--- src/rtl/chunked_serial_comparator_if.sv ---
// Handshake and result bundle for chunked_serial_comparator.
// The master drives start/cascade/chunk inputs, and the slave (the comparator) returns status and flags.
interface chunked_serial_comparator_if #(
    parameter int N = 4
);
    logic         start;
    logic         i_gt;
    logic         i_eq;
    logic         i_lt;
    logic [N-1:0] a_chunk;
    logic [N-1:0] b_chunk;
    logic         chunk_valid;
    logic         chunk_ready;
    logic         busy;
    logic         result_valid;
    logic         o_gt;
    logic         o_eq;
    logic         o_lt;

    modport master (
        output start, i_gt, i_eq, i_lt, a_chunk, b_chunk, chunk_valid,
        input  chunk_ready, busy, result_valid, o_gt, o_eq, o_lt
    );

    modport slave (
        input  start, i_gt, i_eq, i_lt, a_chunk, b_chunk, chunk_valid,
        output chunk_ready, busy, result_valid, o_gt, o_eq, o_lt
    );
endinterface

--- src/rtl/chunked_serial_comparator.sv ---
// Serial unsigned magnitude comparator: compares N*CHUNKS-bit operands one N-bit chunk per transfer, MSB chunk first.
// Optional CMP_EARLY_EXIT_EN: finish on the first transfer that leaves the comparison decided.
module chunked_serial_comparator #(
    parameter int N      = 4,
    parameter int CHUNKS = 4
) (
    input logic                      clk,
    input logic                      rst_n,
    chunked_serial_comparator_if.slave bus
);
    localparam int CW = (CHUNKS > 1) ? $clog2(CHUNKS) : 1;
    localparam logic [CW-1:0] LAST = CW'(CHUNKS - 1);

    typedef enum logic [1:0] {IDLE = 2'd0, RUN = 2'd1, DONE = 2'd2} state_t;
    typedef enum logic [1:0] {CMP_EQ = 2'd0, CMP_GT = 2'd1, CMP_LT = 2'd2} cmp_t;

    state_t         state, state_nx;
    cmp_t           cmp, cmp_nx;
    logic [CW-1:0]  cnt, cnt_nx;
    logic [2:0]     res_flags;
    logic           load_res;

    // Cascade priority: gt over lt over eq; nothing asserted also means equal so far.
    function automatic cmp_t cascade_load(input logic gt, input logic eq, input logic lt);
        if (gt)      return CMP_GT;
        else if (lt) return CMP_LT;
        else if (eq) return CMP_EQ;
        else         return CMP_EQ;
    endfunction

    function automatic cmp_t chunk_cmp(input logic [N-1:0] a, input logic [N-1:0] b);
        if (a > b)      return CMP_GT;
        else if (a < b) return CMP_LT;
        else            return CMP_EQ;
    endfunction

    always_comb begin
        state_nx = state;
        cmp_nx   = cmp;
        cnt_nx   = cnt;
        load_res = 1'b0;
        unique case (state)
            IDLE: begin
                if (bus.start) begin
                    cmp_nx   = cascade_load(bus.i_gt, bus.i_eq, bus.i_lt);
                    cnt_nx   = '0;
                    state_nx = RUN;
                end
            end
            RUN: begin
                if (bus.chunk_valid) begin
                    cnt_nx = cnt + 1'b1;
                    // GT/LT are sticky: only an undecided state looks at the chunk.
                    if (cmp == CMP_EQ)
                        cmp_nx = chunk_cmp(bus.a_chunk, bus.b_chunk);
`ifdef CMP_EARLY_EXIT_EN
                    if (cnt == LAST || cmp_nx != CMP_EQ) begin
`else
                    if (cnt == LAST) begin
`endif
                        load_res = 1'b1;
                        state_nx = DONE;
                    end
                end
            end
            DONE:    state_nx = IDLE;
            default: state_nx = IDLE;
        endcase
    end

    // Register stage: FSM, running comparison and held result flags.
    always_ff @(posedge clk or negedge rst_n) begin
        if (!rst_n) begin
            state     <= IDLE;
            cmp       <= CMP_EQ;
            cnt       <= '0;
            res_flags <= 3'b000;
        end else begin
            state <= state_nx;
            cmp   <= cmp_nx;
            cnt   <= cnt_nx;
            if (load_res)
                res_flags <= {cmp_nx == CMP_GT, cmp_nx == CMP_EQ, cmp_nx == CMP_LT};
        end
    end

    assign bus.chunk_ready  = (state == RUN);
    assign bus.busy         = (state != IDLE);
    assign bus.result_valid = (state == DONE);
    assign bus.o_gt         = res_flags[2];
    assign bus.o_eq         = res_flags[1];
    assign bus.o_lt         = res_flags[0];
endmodule

--- src/flat_wrapper.sv ---
// flat-port wrapper written by rule: the top's interface ports become plain ports
module chunked_serial_comparator_flat 
#(
    parameter int N      = 4,
    parameter int CHUNKS = 4
)
  (clk, rst_n, bus_start, bus_i_gt, bus_i_eq, bus_i_lt, bus_a_chunk, bus_b_chunk, bus_chunk_valid, bus_chunk_ready, bus_busy, bus_result_valid, bus_o_gt, bus_o_eq, bus_o_lt);
  chunked_serial_comparator_if #(.N(N)) bus_i ();
  input logic clk;
  input logic rst_n;
  input wire logic [$bits(bus_i.start)-1:0] bus_start;
  input wire logic [$bits(bus_i.i_gt)-1:0] bus_i_gt;
  input wire logic [$bits(bus_i.i_eq)-1:0] bus_i_eq;
  input wire logic [$bits(bus_i.i_lt)-1:0] bus_i_lt;
  input wire logic [$bits(bus_i.a_chunk)-1:0] bus_a_chunk;
  input wire logic [$bits(bus_i.b_chunk)-1:0] bus_b_chunk;
  input wire logic [$bits(bus_i.chunk_valid)-1:0] bus_chunk_valid;
  output wire logic [$bits(bus_i.chunk_ready)-1:0] bus_chunk_ready;
  output wire logic [$bits(bus_i.busy)-1:0] bus_busy;
  output wire logic [$bits(bus_i.result_valid)-1:0] bus_result_valid;
  output wire logic [$bits(bus_i.o_gt)-1:0] bus_o_gt;
  output wire logic [$bits(bus_i.o_eq)-1:0] bus_o_eq;
  output wire logic [$bits(bus_i.o_lt)-1:0] bus_o_lt;
  assign bus_i.start = bus_start;
  assign bus_i.i_gt = bus_i_gt;
  assign bus_i.i_eq = bus_i_eq;
  assign bus_i.i_lt = bus_i_lt;
  assign bus_i.a_chunk = bus_a_chunk;
  assign bus_i.b_chunk = bus_b_chunk;
  assign bus_i.chunk_valid = bus_chunk_valid;
  assign bus_chunk_ready = bus_i.chunk_ready;
  assign bus_busy = bus_i.busy;
  assign bus_result_valid = bus_i.result_valid;
  assign bus_o_gt = bus_i.o_gt;
  assign bus_o_eq = bus_i.o_eq;
  assign bus_o_lt = bus_i.o_lt;
  chunked_serial_comparator #(.N(N), .CHUNKS(CHUNKS)) u_core (.clk(clk), .rst_n(rst_n), .bus(bus_i));
endmodule
--- config.mk ---
export PLATFORM = ihp-sg13g2
export DESIGN_NAME = chunked_serial_comparator_flat
export DESIGN_NICKNAME = d
export VERILOG_FILES = /design/src/rtl/chunked_serial_comparator_if.sv /design/src/rtl/chunked_serial_comparator.sv /design/src/flat_wrapper.sv
export SDC_FILE = /design/constraint.sdc
export NUM_CORES = 1
export LEC_CHECK = 0
export ABC_AREA = 1
export BUFFER_PORTS_ARGS = -buffer_cell sg13g2_buf_2
export CORE_AREA = 20 20 83 86
export CTS_BUF_LIST = sg13g2_buf_4 sg13g2_buf_8 sg13g2_buf_16
export DETAILED_ROUTE_END_ITERATION = 6
export DIE_AREA = 0 0 103 106
export SYNTH_ARGS = -nofsm -noshare
export SYNTH_HDL_FRONTEND = slang
export SYNTH_SLANG_ARGS = --single-unit
--- constraint.sdc ---
create_clock -name clk -period 1.1 [get_ports clk]
set_input_delay 0.22 -clock clk [delete_from_list [all_inputs] [get_ports clk]]
set_output_delay 0.22 -clock clk [all_outputs]
set_load 0.005 [all_outputs]
=== Word level (Yosys, flattened, before mapping) ===
Cells that the tools add are included.

* Register bits: 9
* Bits of input ports: 15
* Output and inout bits: 6
* Word-level logic and storage cells: 40

* $add $sub $neg: 1
* Magnitude comparators: 2
* Equality and inequality tests: 8
* Muxes and demuxes: 18
* Reduce and logical (&&, ||, !) cells: 7

{| class="wikitable"
|+ Operators with widths
! kind !! count
|-
| 2-bit 2-to-1 mux || 12
|-
| 2-bit one-hot mux with 2 select lines || 3
|-
| 2-bit == test, second input constant || 3
|-
| 2-bit logical NOT || 3
|-
| 3-bit AND reduction || 2
|-
| 2-bit by 1-bit == test with 1-bit output, second input constant || 2
|-
| 4-bit > comparator || 1
|-
| 4-bit less-than comparator || 1
|-
| 2-bit != test, second input constant || 2
|-
| 2-bit nonzero test || 2
|-
| 1-bit 2-to-1 mux || 3
|-
| 2-bit by 1-bit adder with 2-bit output, second input constant || 1
|-
| 2-bit by 1-bit != test with 1-bit output, second input constant || 1
|}

=== Longest topological paths before layout ===
Gate-level depths: netlist of the first run.

* Word-level depth: 7
* Depth in mapped cells: 13
* Depth with buffers taken out: 13

=== Worst setup path before layout of the first run ===
OpenSTA, ideal clock, no wires.

* Kind: input port to flip-flop
* Start: input bus_start
* End: register u_core.res_flags[2]
* Library setup time: 0.127 ns
* Arrival: 0.770 ns
* Required time: 0.973 ns
* Setup slack: 0.203 ns
* Cell stages on the path: 9
* Path buffers: 0
* Path through: inv_1 a21oi_2 nand2_2 a22oi_1 nor2b_2 inv_4 nor2_1 nand2_1 o21ai_1

* Cells in the longest elaborated chain, start to end: 3

{| class="wikitable"
|+ Ends and longest elaborated chain
! item !! line !! RTL
|-
| start: declaration || flat_wrapper.sv:11 || <nowiki>input wire logic [$bits(bus_i.start)-1:0] bus_start;</nowiki>
|-
| 2-bit 2-to-1 mux || chunked_serial_comparator.sv:44 || <nowiki>if (bus.start) begin</nowiki>
|-
| 2-bit one-hot mux with 2 select lines || chunked_serial_comparator.sv:42 || <nowiki>unique case (state)</nowiki>
|-
| net u_core.cmp_nx[1] || chunked_serial_comparator.sv:18 || <nowiki>cmp_t cmp, cmp_nx;</nowiki>
|-
| 2-bit by 1-bit == test with 1-bit output || chunked_serial_comparator.sv:83 || <nowiki>res_flags <= {cmp_nx == CMP_GT, cmp_nx == CMP_EQ, cmp_nx == CMP_LT};</nowiki>
|-
| end signal: assignment || chunked_serial_comparator.sv:83 ||
|-
| end: declaration || chunked_serial_comparator.sv:20 || <nowiki>logic [2:0] res_flags;</nowiki>
|}

The timed path passes the listed nets, and every way through them passes these cells.
A chain may end at the register's enable or synchronous reset.

=== Worst setup path in the final report of the first run ===
* Start: register u_core.state[1]
* End: register u_core.res_flags[2]

* Cells in the longest elaborated chain, start to end: 3
* Elaborated cells between the ends (all ways): 5
* Classes of those cells: eq/ne (2); mux (2); reduce/logical (1)

{| class="wikitable"
|+ Ends and longest elaborated chain
! item !! line !! RTL
|-
| start: declaration || chunked_serial_comparator.sv:17 || <nowiki>state_t state, state_nx;</nowiki>
|-
| start signal: assignment || chunked_serial_comparator.sv:79 || <nowiki>state <= state_nx;</nowiki>
|-
| 2-bit by 1-bit == test with 1-bit output / 2-bit logical NOT (equally long branches) || chunked_serial_comparator.sv:42 ||
|-
| 2-bit one-hot mux with 2 select lines * || chunked_serial_comparator.sv:42 ||
|-
| net u_core.cmp_nx[1] || chunked_serial_comparator.sv:18 ||
|-
| 2-bit by 1-bit == test with 1-bit output * || chunked_serial_comparator.sv:83 ||
|}

The timed path passes the listed nets; every way through them passes the cells marked *.

==> results.yml, run 1 <==
detailed_routing:
  vias: 571
  drc_errors: 0
  routed_via_density: 5.24
  totalWireLength_mm: 1.98
  drtPass1Iterations: 4
  postRouteAntennaNets: 0
  wl_metal4_um: 34
  routed_wire_length_per_instance_um: 18.1
  wl_metal3_mm: 1.10
  dr.max_layer_used: "Metal4"
  detail_route.iter0.violations: 17
  wl_metal2_um: 838
final_layout:
  area_growth_pct: 21.4
  layout-drive-gt1-share: 0.349
  multi_input_area_um2: 515
  layout.filler_cells: 267
  seqCellArea_um2: 441
  nets: 125
  post-route-cell-area_um2: 1300
  diodes_inserted: 0
floorplanning:
  row_count: 16
  boundaryPins: 21
  die_outline_area_um2: 10900
  fp.dieH_um: 106
  placeableCoreArea_um2: 3770
  die_width_um: 103
  nWellTaps: 0
  floorplan.initialDensity: 0.284
worst_setup_path:
  cp_slowest_stage_delay_ns: 0.22
  setup.worst_path.start_class: "flip-flop"
  critPathSlowestCell: "sg13g2_dfrbpq_1"
  worst_setup_path_category: "reg2reg"
  critical_path_cell_by_cell: "nor2_2 -> inv_2 -> nand2_2 -> a22oi_1 -> nor2b_2 -> inv_4 -> nor2_1 -> nand2_1 -> o21ai_1"
  cp-end-kind: "flip-flop"
  critPathRequiredTime_ns: 1.14
  arrival_time_reported_for_the_critical_path_endpoint_ns: 1.02
  critPathMaxFanout: 7
clock_tree:
  worst_skew_pair.late_latency_ns: 0.16
  h_tree_levels: 1
  cts_made_buffers: 3
  cts.sink_count: 9
  cts_tree: "built"
  hold_fix_buffers_at_cts: 0
  postCtsResizedCells: 0
  ctsRootBufferMaster: "sg13g2_buf_4"
  clk_path_buf_depth: 2
  cts_setup_buffers: 0
  clk_pin_slew_worst_paths_ns: 0.04
synthesis:
  synth_area_um2: 1070
  synthDominantAreaCellType: "sg13g2_dfrbpq_1"
  ys_seq_elements: 9
  dominantRegCellSynth: "sg13g2_dfrbpq_1"
  yosysUniqueCellTypes: 18
  netlist_instances: 85
  yosysWarnings: 1
  synth-seq-area-share: 0.412
  synth.most_common_cell: "sg13g2_nand2_1"
  synth.cells.most_frequent: "sg13g2_nand2_1, sg13g2_nor2_1, sg13g2_inv_1, sg13g2_dfrbpq_1"
  synth_nets: 100
  syn-mean-instance-area_um2: 12.6
  yosysTopAreaCellShare: 0.412
  synth.area.top_cells: "sg13g2_dfrbpq_1, sg13g2_nand2_1, sg13g2_nor2_1, sg13g2_inv_1, sg13g2_nand2_2"
pwr:
  comb_power_share: 0.336
  worst_ir_drop_vdd_uv: 8820
  cellPowerDensity_nw_per_um2: 1000
  clockPowerShare: 0.133
  internal_power_w: 0.000927
  p_switching_w: 0.000373
  power.sequential.fraction: 0.531
  switching_share: 0.287
  p_leak_nw: 158
timing:
  final-max-slew-violation-count: 0
  timing.clock.skew_ns: 0.00199
  final_min_period_over_clock_period: 0.896
  hold_viol: 0
  rsz0062_at_grt: "no"
  number_of_max_fanout_violations_in_the_final_report: 0
  total_negative_slack_ns: 0
  finalWorstPathRequiredPeriod_ns: 0.986
  fmax_mhz: 1010
  max-slew-margin-rel: 0.929
  timing.hold.ws_ns: 0.243
  timing.final.setup_violations: 0
  timing_worst_slew_pin_value_ns: 0.179
place:
  place_congestion: 0.526
  detailed_place_hpwl_mm: 1.75
  placed_area_um2: 1250
  port-buffer-count: 19
global_routing:
  grt.total_usage: 0.0272
  antenna_violations_before_repair: 0
  overflow: 0
  grt_max_degree: 8
  grt_pass1_vias: 571
  grt_pass1_wl_mm: 3.19
outcome:
  run_status: "complete, no violations"
min_path:
  hp-class: "in2async"
run:
  count_of_max_cap_constraint_violations: 0
critical path: cells and delay by family (launching register included):
family / cells / cell delay (ns)
flops: 1 / 0.22
simple gates: 5 / 0.43
compound gates: 2 / 0.12
buf+inv: 2 / 0.09
power by group through the flow:
stage	clock network [W]	registers [W]	logic [W]
2_1_floorplan	0	0.000690	0.000292
3_3_place_gp	0	0.000694	0.000432
3_5_place_dp	0	0.000696	0.000439
4_1_cts	0.000179	0.000690	0.000443
5_1_grt	0.000193	0.000701	0.000493
6_report	0.000173	0.000690	0.000437
through the flow:
stage	setup WS, ns	total power, W	util	instances
global placement	0.0351	0.00113	0.331	105
CTS	0.0949	0.00131	0.344	109
global route	0.00393	0.00139	0.344	109
detailed placement	0.0426	0.00113	0.331	105
floorplan	0.203	0.000983	-	85
finish	0.114	0.00130	0.344	109
layout make-up:
type / instances / share of cell area
Sequential cell: 9 / 0.339
Inverter: 17 / 0.0880
Clock buffer: 3 / 0.0335
Timing Repair Buffer: 20 / 0.138
Clock inverter: 1 / 0.00419
Multi-Input combinational cell: 59 / 0.397
layout by cell type (no fill, tap or decap), types with 2 or more instances in the layout:
cell              n
sg13g2_inv_2      3
sg13g2_dfrbpq_1   9
sg13g2_inv_4      3
sg13g2_a21oi_1    5
sg13g2_nor2_1    12
sg13g2_a22oi_1    2
sg13g2_nand2_1   19
sg13g2_buf_4      3
sg13g2_nor2_2     3
sg13g2_inv_1     12
sg13g2_buf_2     19
sg13g2_nand4_1    2
sg13g2_nor2b_1    2
sg13g2_nand3_1    3
sg13g2_o21ai_1    2
sg13g2_nand2_2    5
worst paths after layout:
| kind | startpoint | end | slack [ns] | depth (start not counted) |
|---|---|---|---|---|
| setup / recovery | u_core.state[1] | u_core.res_flags[2] | 0.11 | 9 |
| hold / removal | rst_n | u_core.res_flags[2] | 0.24 | 1 |
| setup reg to reg | u_core.state[1] | u_core.res_flags[2] | 0.11 | 9 |
| hold reg to reg | u_core.cnt[1] | u_core.cnt[1] | 0.29 | 2 |
| max in group asynchronous | rst_n | u_core.state[0] | 0.63 | 2 |
| min in group clk | bus_chunk_valid | u_core.cnt[0] | 0.28 | 3 |
per-layer routing:
metal	up-vias	GRT usage
Metal1	315	-
Metal2	246	0.0584
Metal3	10	0.0510
Metal4	0	0
Metal5	-	0
registers in the layout, summed over array words and instances, names as in the netlist:
register          count
u_core.res_flags      3
u_core.cmp            2
u_core.cnt            2
u_core.state          2
logic make-up after synthesis:
group | Yosys count | share of synthesized area
and+or+nand+nor | 48 | 0.375
DFF | 9 | 0.412
AOI/OAI and AO/OA | 10 | 0.0932
xor gates and xnor gates | 1 | 0.0136
buffers and inverters | 17 | 0.107
Note: power is estimated with default switching activity, not from simulation.
==> run 2, diff against run 1 <==
--- a/config.mk
+++ b/config.mk
@@ -8,9 +8,11 @@
 export ABC_AREA = 1
 export BUFFER_PORTS_ARGS = -buffer_cell sg13g2_buf_2
 export CORE_AREA = 20 20 83 86
-export CTS_BUF_LIST = sg13g2_buf_4 sg13g2_buf_8 sg13g2_buf_16
+export CTS_BUF_LIST = sg13g2_buf_4
 export DETAILED_ROUTE_END_ITERATION = 6
 export DIE_AREA = 0 0 103 106
+export RECOVER_POWER = 100
+export REMOVE_ABC_BUFFERS = 1
 export SYNTH_ARGS = -nofsm -noshare
 export SYNTH_HDL_FRONTEND = slang
 export SYNTH_SLANG_ARGS = --single-unit
==> results.yml, run 2 (synthesis results as in run 1) <==
outcome:
  run_status: "complete, no violations"
pwr:
  internal_power_w: 0.000908
  comb_power_share: 0.324
  cellPowerDensity_nw_per_um2: 996
  p_switching_w: 0.000369
  clockPowerShare: 0.136
  switching_share: 0.289
  p_leak_nw: 157
  power.sequential.fraction: 0.540
  tot_pwr_w: 0.00128
  worst_ir_drop_vdd_uv: 8370
global_routing:
  grt_pass1_vias: 571
  grt_pass1_wl_mm: 3.19
  grt_max_degree: 8
  overflow: 0
  grt.total_usage: 0.0272
  antenna_violations_before_repair: 0
clock_tree:
  cts.sink_count: 9
  worst_skew_pair.late_latency_ns: 0.16
  cts_made_buffers: 3
  h_tree_levels: 1
  cts_tree: "built"
  clk_path_buf_depth: 2
  hold_fix_buffers_at_cts: 0
  clk_pin_slew_worst_paths_ns: 0.04
  ctsRootBufferMaster: "sg13g2_buf_4"
  cts_setup_buffers: 0
  postCtsResizedCells: 0
detailed_routing:
  drtPass1Iterations: 4
  vias: 567
  drc_errors: 0
  detail_route.iter0.violations: 20
  routed_via_density: 5.20
  routed_wire_length_per_instance_um: 18.2
  totalWireLength_mm: 1.98
  postRouteAntennaNets: 0
timing:
  final_min_period_over_clock_period: 0.893
  number_of_max_fanout_violations_in_the_final_report: 0
  timing.final.setup_violations: 0
  final-max-slew-violation-count: 0
  timing_worst_slew_pin_value_ns: 0.175
  max-slew-margin-rel: 0.930
  fmax_mhz: 1020
  timing.clock.skew_ns: 0.00201
  rsz0062_at_grt: "no"
  hold_viol: 0
  total_negative_slack_ns: 0
  finalWorstPathRequiredPeriod_ns: 0.982
place:
  placed_area_um2: 1250
  detailed_place_hpwl_mm: 1.75
  port-buffer-count: 19
  place_congestion: 0.526
floorplanning:
  row_count: 16
  die_outline_area_um2: 10900
  nWellTaps: 0
  placeableCoreArea_um2: 3770
  boundaryPins: 21
  floorplan.initialDensity: 0.284
  die_width_um: 103
  fp.dieH_um: 106
final_layout:
  largest_reg_by_ff_count: "u_core.res_flags"
  finalCoreUtilization: 0.340
  diodes_inserted: 0
  nets: 125
  layout.filler_cells: 269
  layout-drive-gt1-share: 0.275
  mostFrequentLayoutCells: "sg13g2_nand2_1, sg13g2_inv_1, sg13g2_nor2_1, sg13g2_buf_2, sg13g2_dfrbpq_1"
  largest_reg_flops: 3
  area_growth_pct: 19.8
  mostFrequentLayoutCell: "sg13g2_nand2_1"
  post-route-cell-area_um2: 1280
worst_setup_path:
  setup.worst_path.start_class: "flip-flop"
  critPathRequiredTime_ns: 1.14
  cp-end-kind: "flip-flop"
  arrival_time_reported_for_the_critical_path_endpoint_ns: 1.02
  critPathMaxFanout: 7
  worst_setup_path_category: "reg2reg"
min_path:
  hp-class: "in2async"
run:
  count_of_max_cap_constraint_violations: 0
[run 2: changes by cell type in the layout (fill, tap and decap cells not counted)]
cell / delta
sg13g2_nand2_1: +1
sg13g2_buf_1: +7
sg13g2_nand2_2: -1
sg13g2_buf_2: -7
[run 2: through the flow]
| step | setup WS [ns] | cells | hold WS [ns] |
|---|---|---|---|
| after detailed placement | 0.0426 | 105 | 0.283 |
| after global placement | 0.0351 | 105 | 0.280 |
| after floorplan | 0.203 | 85 | 0.261 |
| after CTS | 0.0949 | 109 | 0.245 |
| final | 0.118 | 109 | 0.279 |
| after global routing | 0.00875 | 109 | 0.280 |
[run 2: power groups by stage]
stage	Sequential (W)	Clock, W	Combinational (W)
after floorplan	0.000690	0	0.000292
after global placement	0.000694	0	0.000432
after detailed placement	0.000696	0	0.000439
after CTS	0.000690	0.000179	0.000443
after global routing	0.000702	0.000193	0.000468
final	0.000691	0.000174	0.000414
[run 2: critical path, cell delays in order, from the launching register on]
cell	delay [ns]
sg13g2_dfrbpq_1	0.22
sg13g2_nor2_2	0.09
sg13g2_inv_2	0.05
sg13g2_nand2_2	0.06
sg13g2_a22oi_1	0.08
sg13g2_nor2b_2	0.16
sg13g2_inv_4	0.04
sg13g2_nor2_1	0.05
sg13g2_nand2_1	0.06
sg13g2_o21ai_1	0.04
[run 2: path summary, 6_finish.rpt]
| kind | depth (start not counted) | slack (ns) | startpoint | endpoint |
|---|---|---|---|---|
| worst max-delay path | 9 | 0.12 | u_core.state[1] | u_core.res_flags[2] |
| worst min-delay path | 1 | 0.28 | rst_n | u_core.res_flags[2] |
| worst max register to register | 9 | 0.12 | u_core.state[1] | u_core.res_flags[2] |
| worst min register to register | 2 | 0.29 | u_core.cnt[1] | u_core.cnt[1] |
| max in group asynchronous | 2 | 0.58 | rst_n | u_core.state[0] |
| min in group clk | 3 | 0.28 | bus_chunk_valid | u_core.cnt[0] |
[run 2: cell type report]
type                       instances  area, µm²  share of cell area
clock inverter                     1       5.44             0.00424
clock buffer                       3       43.5              0.0339
sequential                         9        441               0.344
timing repair buffer              20        167               0.130
multi-input combinational         59        512               0.399
inverter                          17        114              0.0891
[run 2: routing by layer]
| layer | part of all wire | track usage | routed length (µm) | vias up |
|---|---|---|---|---|
| Metal1 | - | - | - | 316 |
| Metal5 | 0 | 0 | 0 | - |
| Metal3 | 0.55 | 0.0510 | 1100 | 10 |
| Metal4 | 0.016 | 0 | 31 | 0 |
| Metal2 | 0.43 | 0.0584 | 851 | 241 |
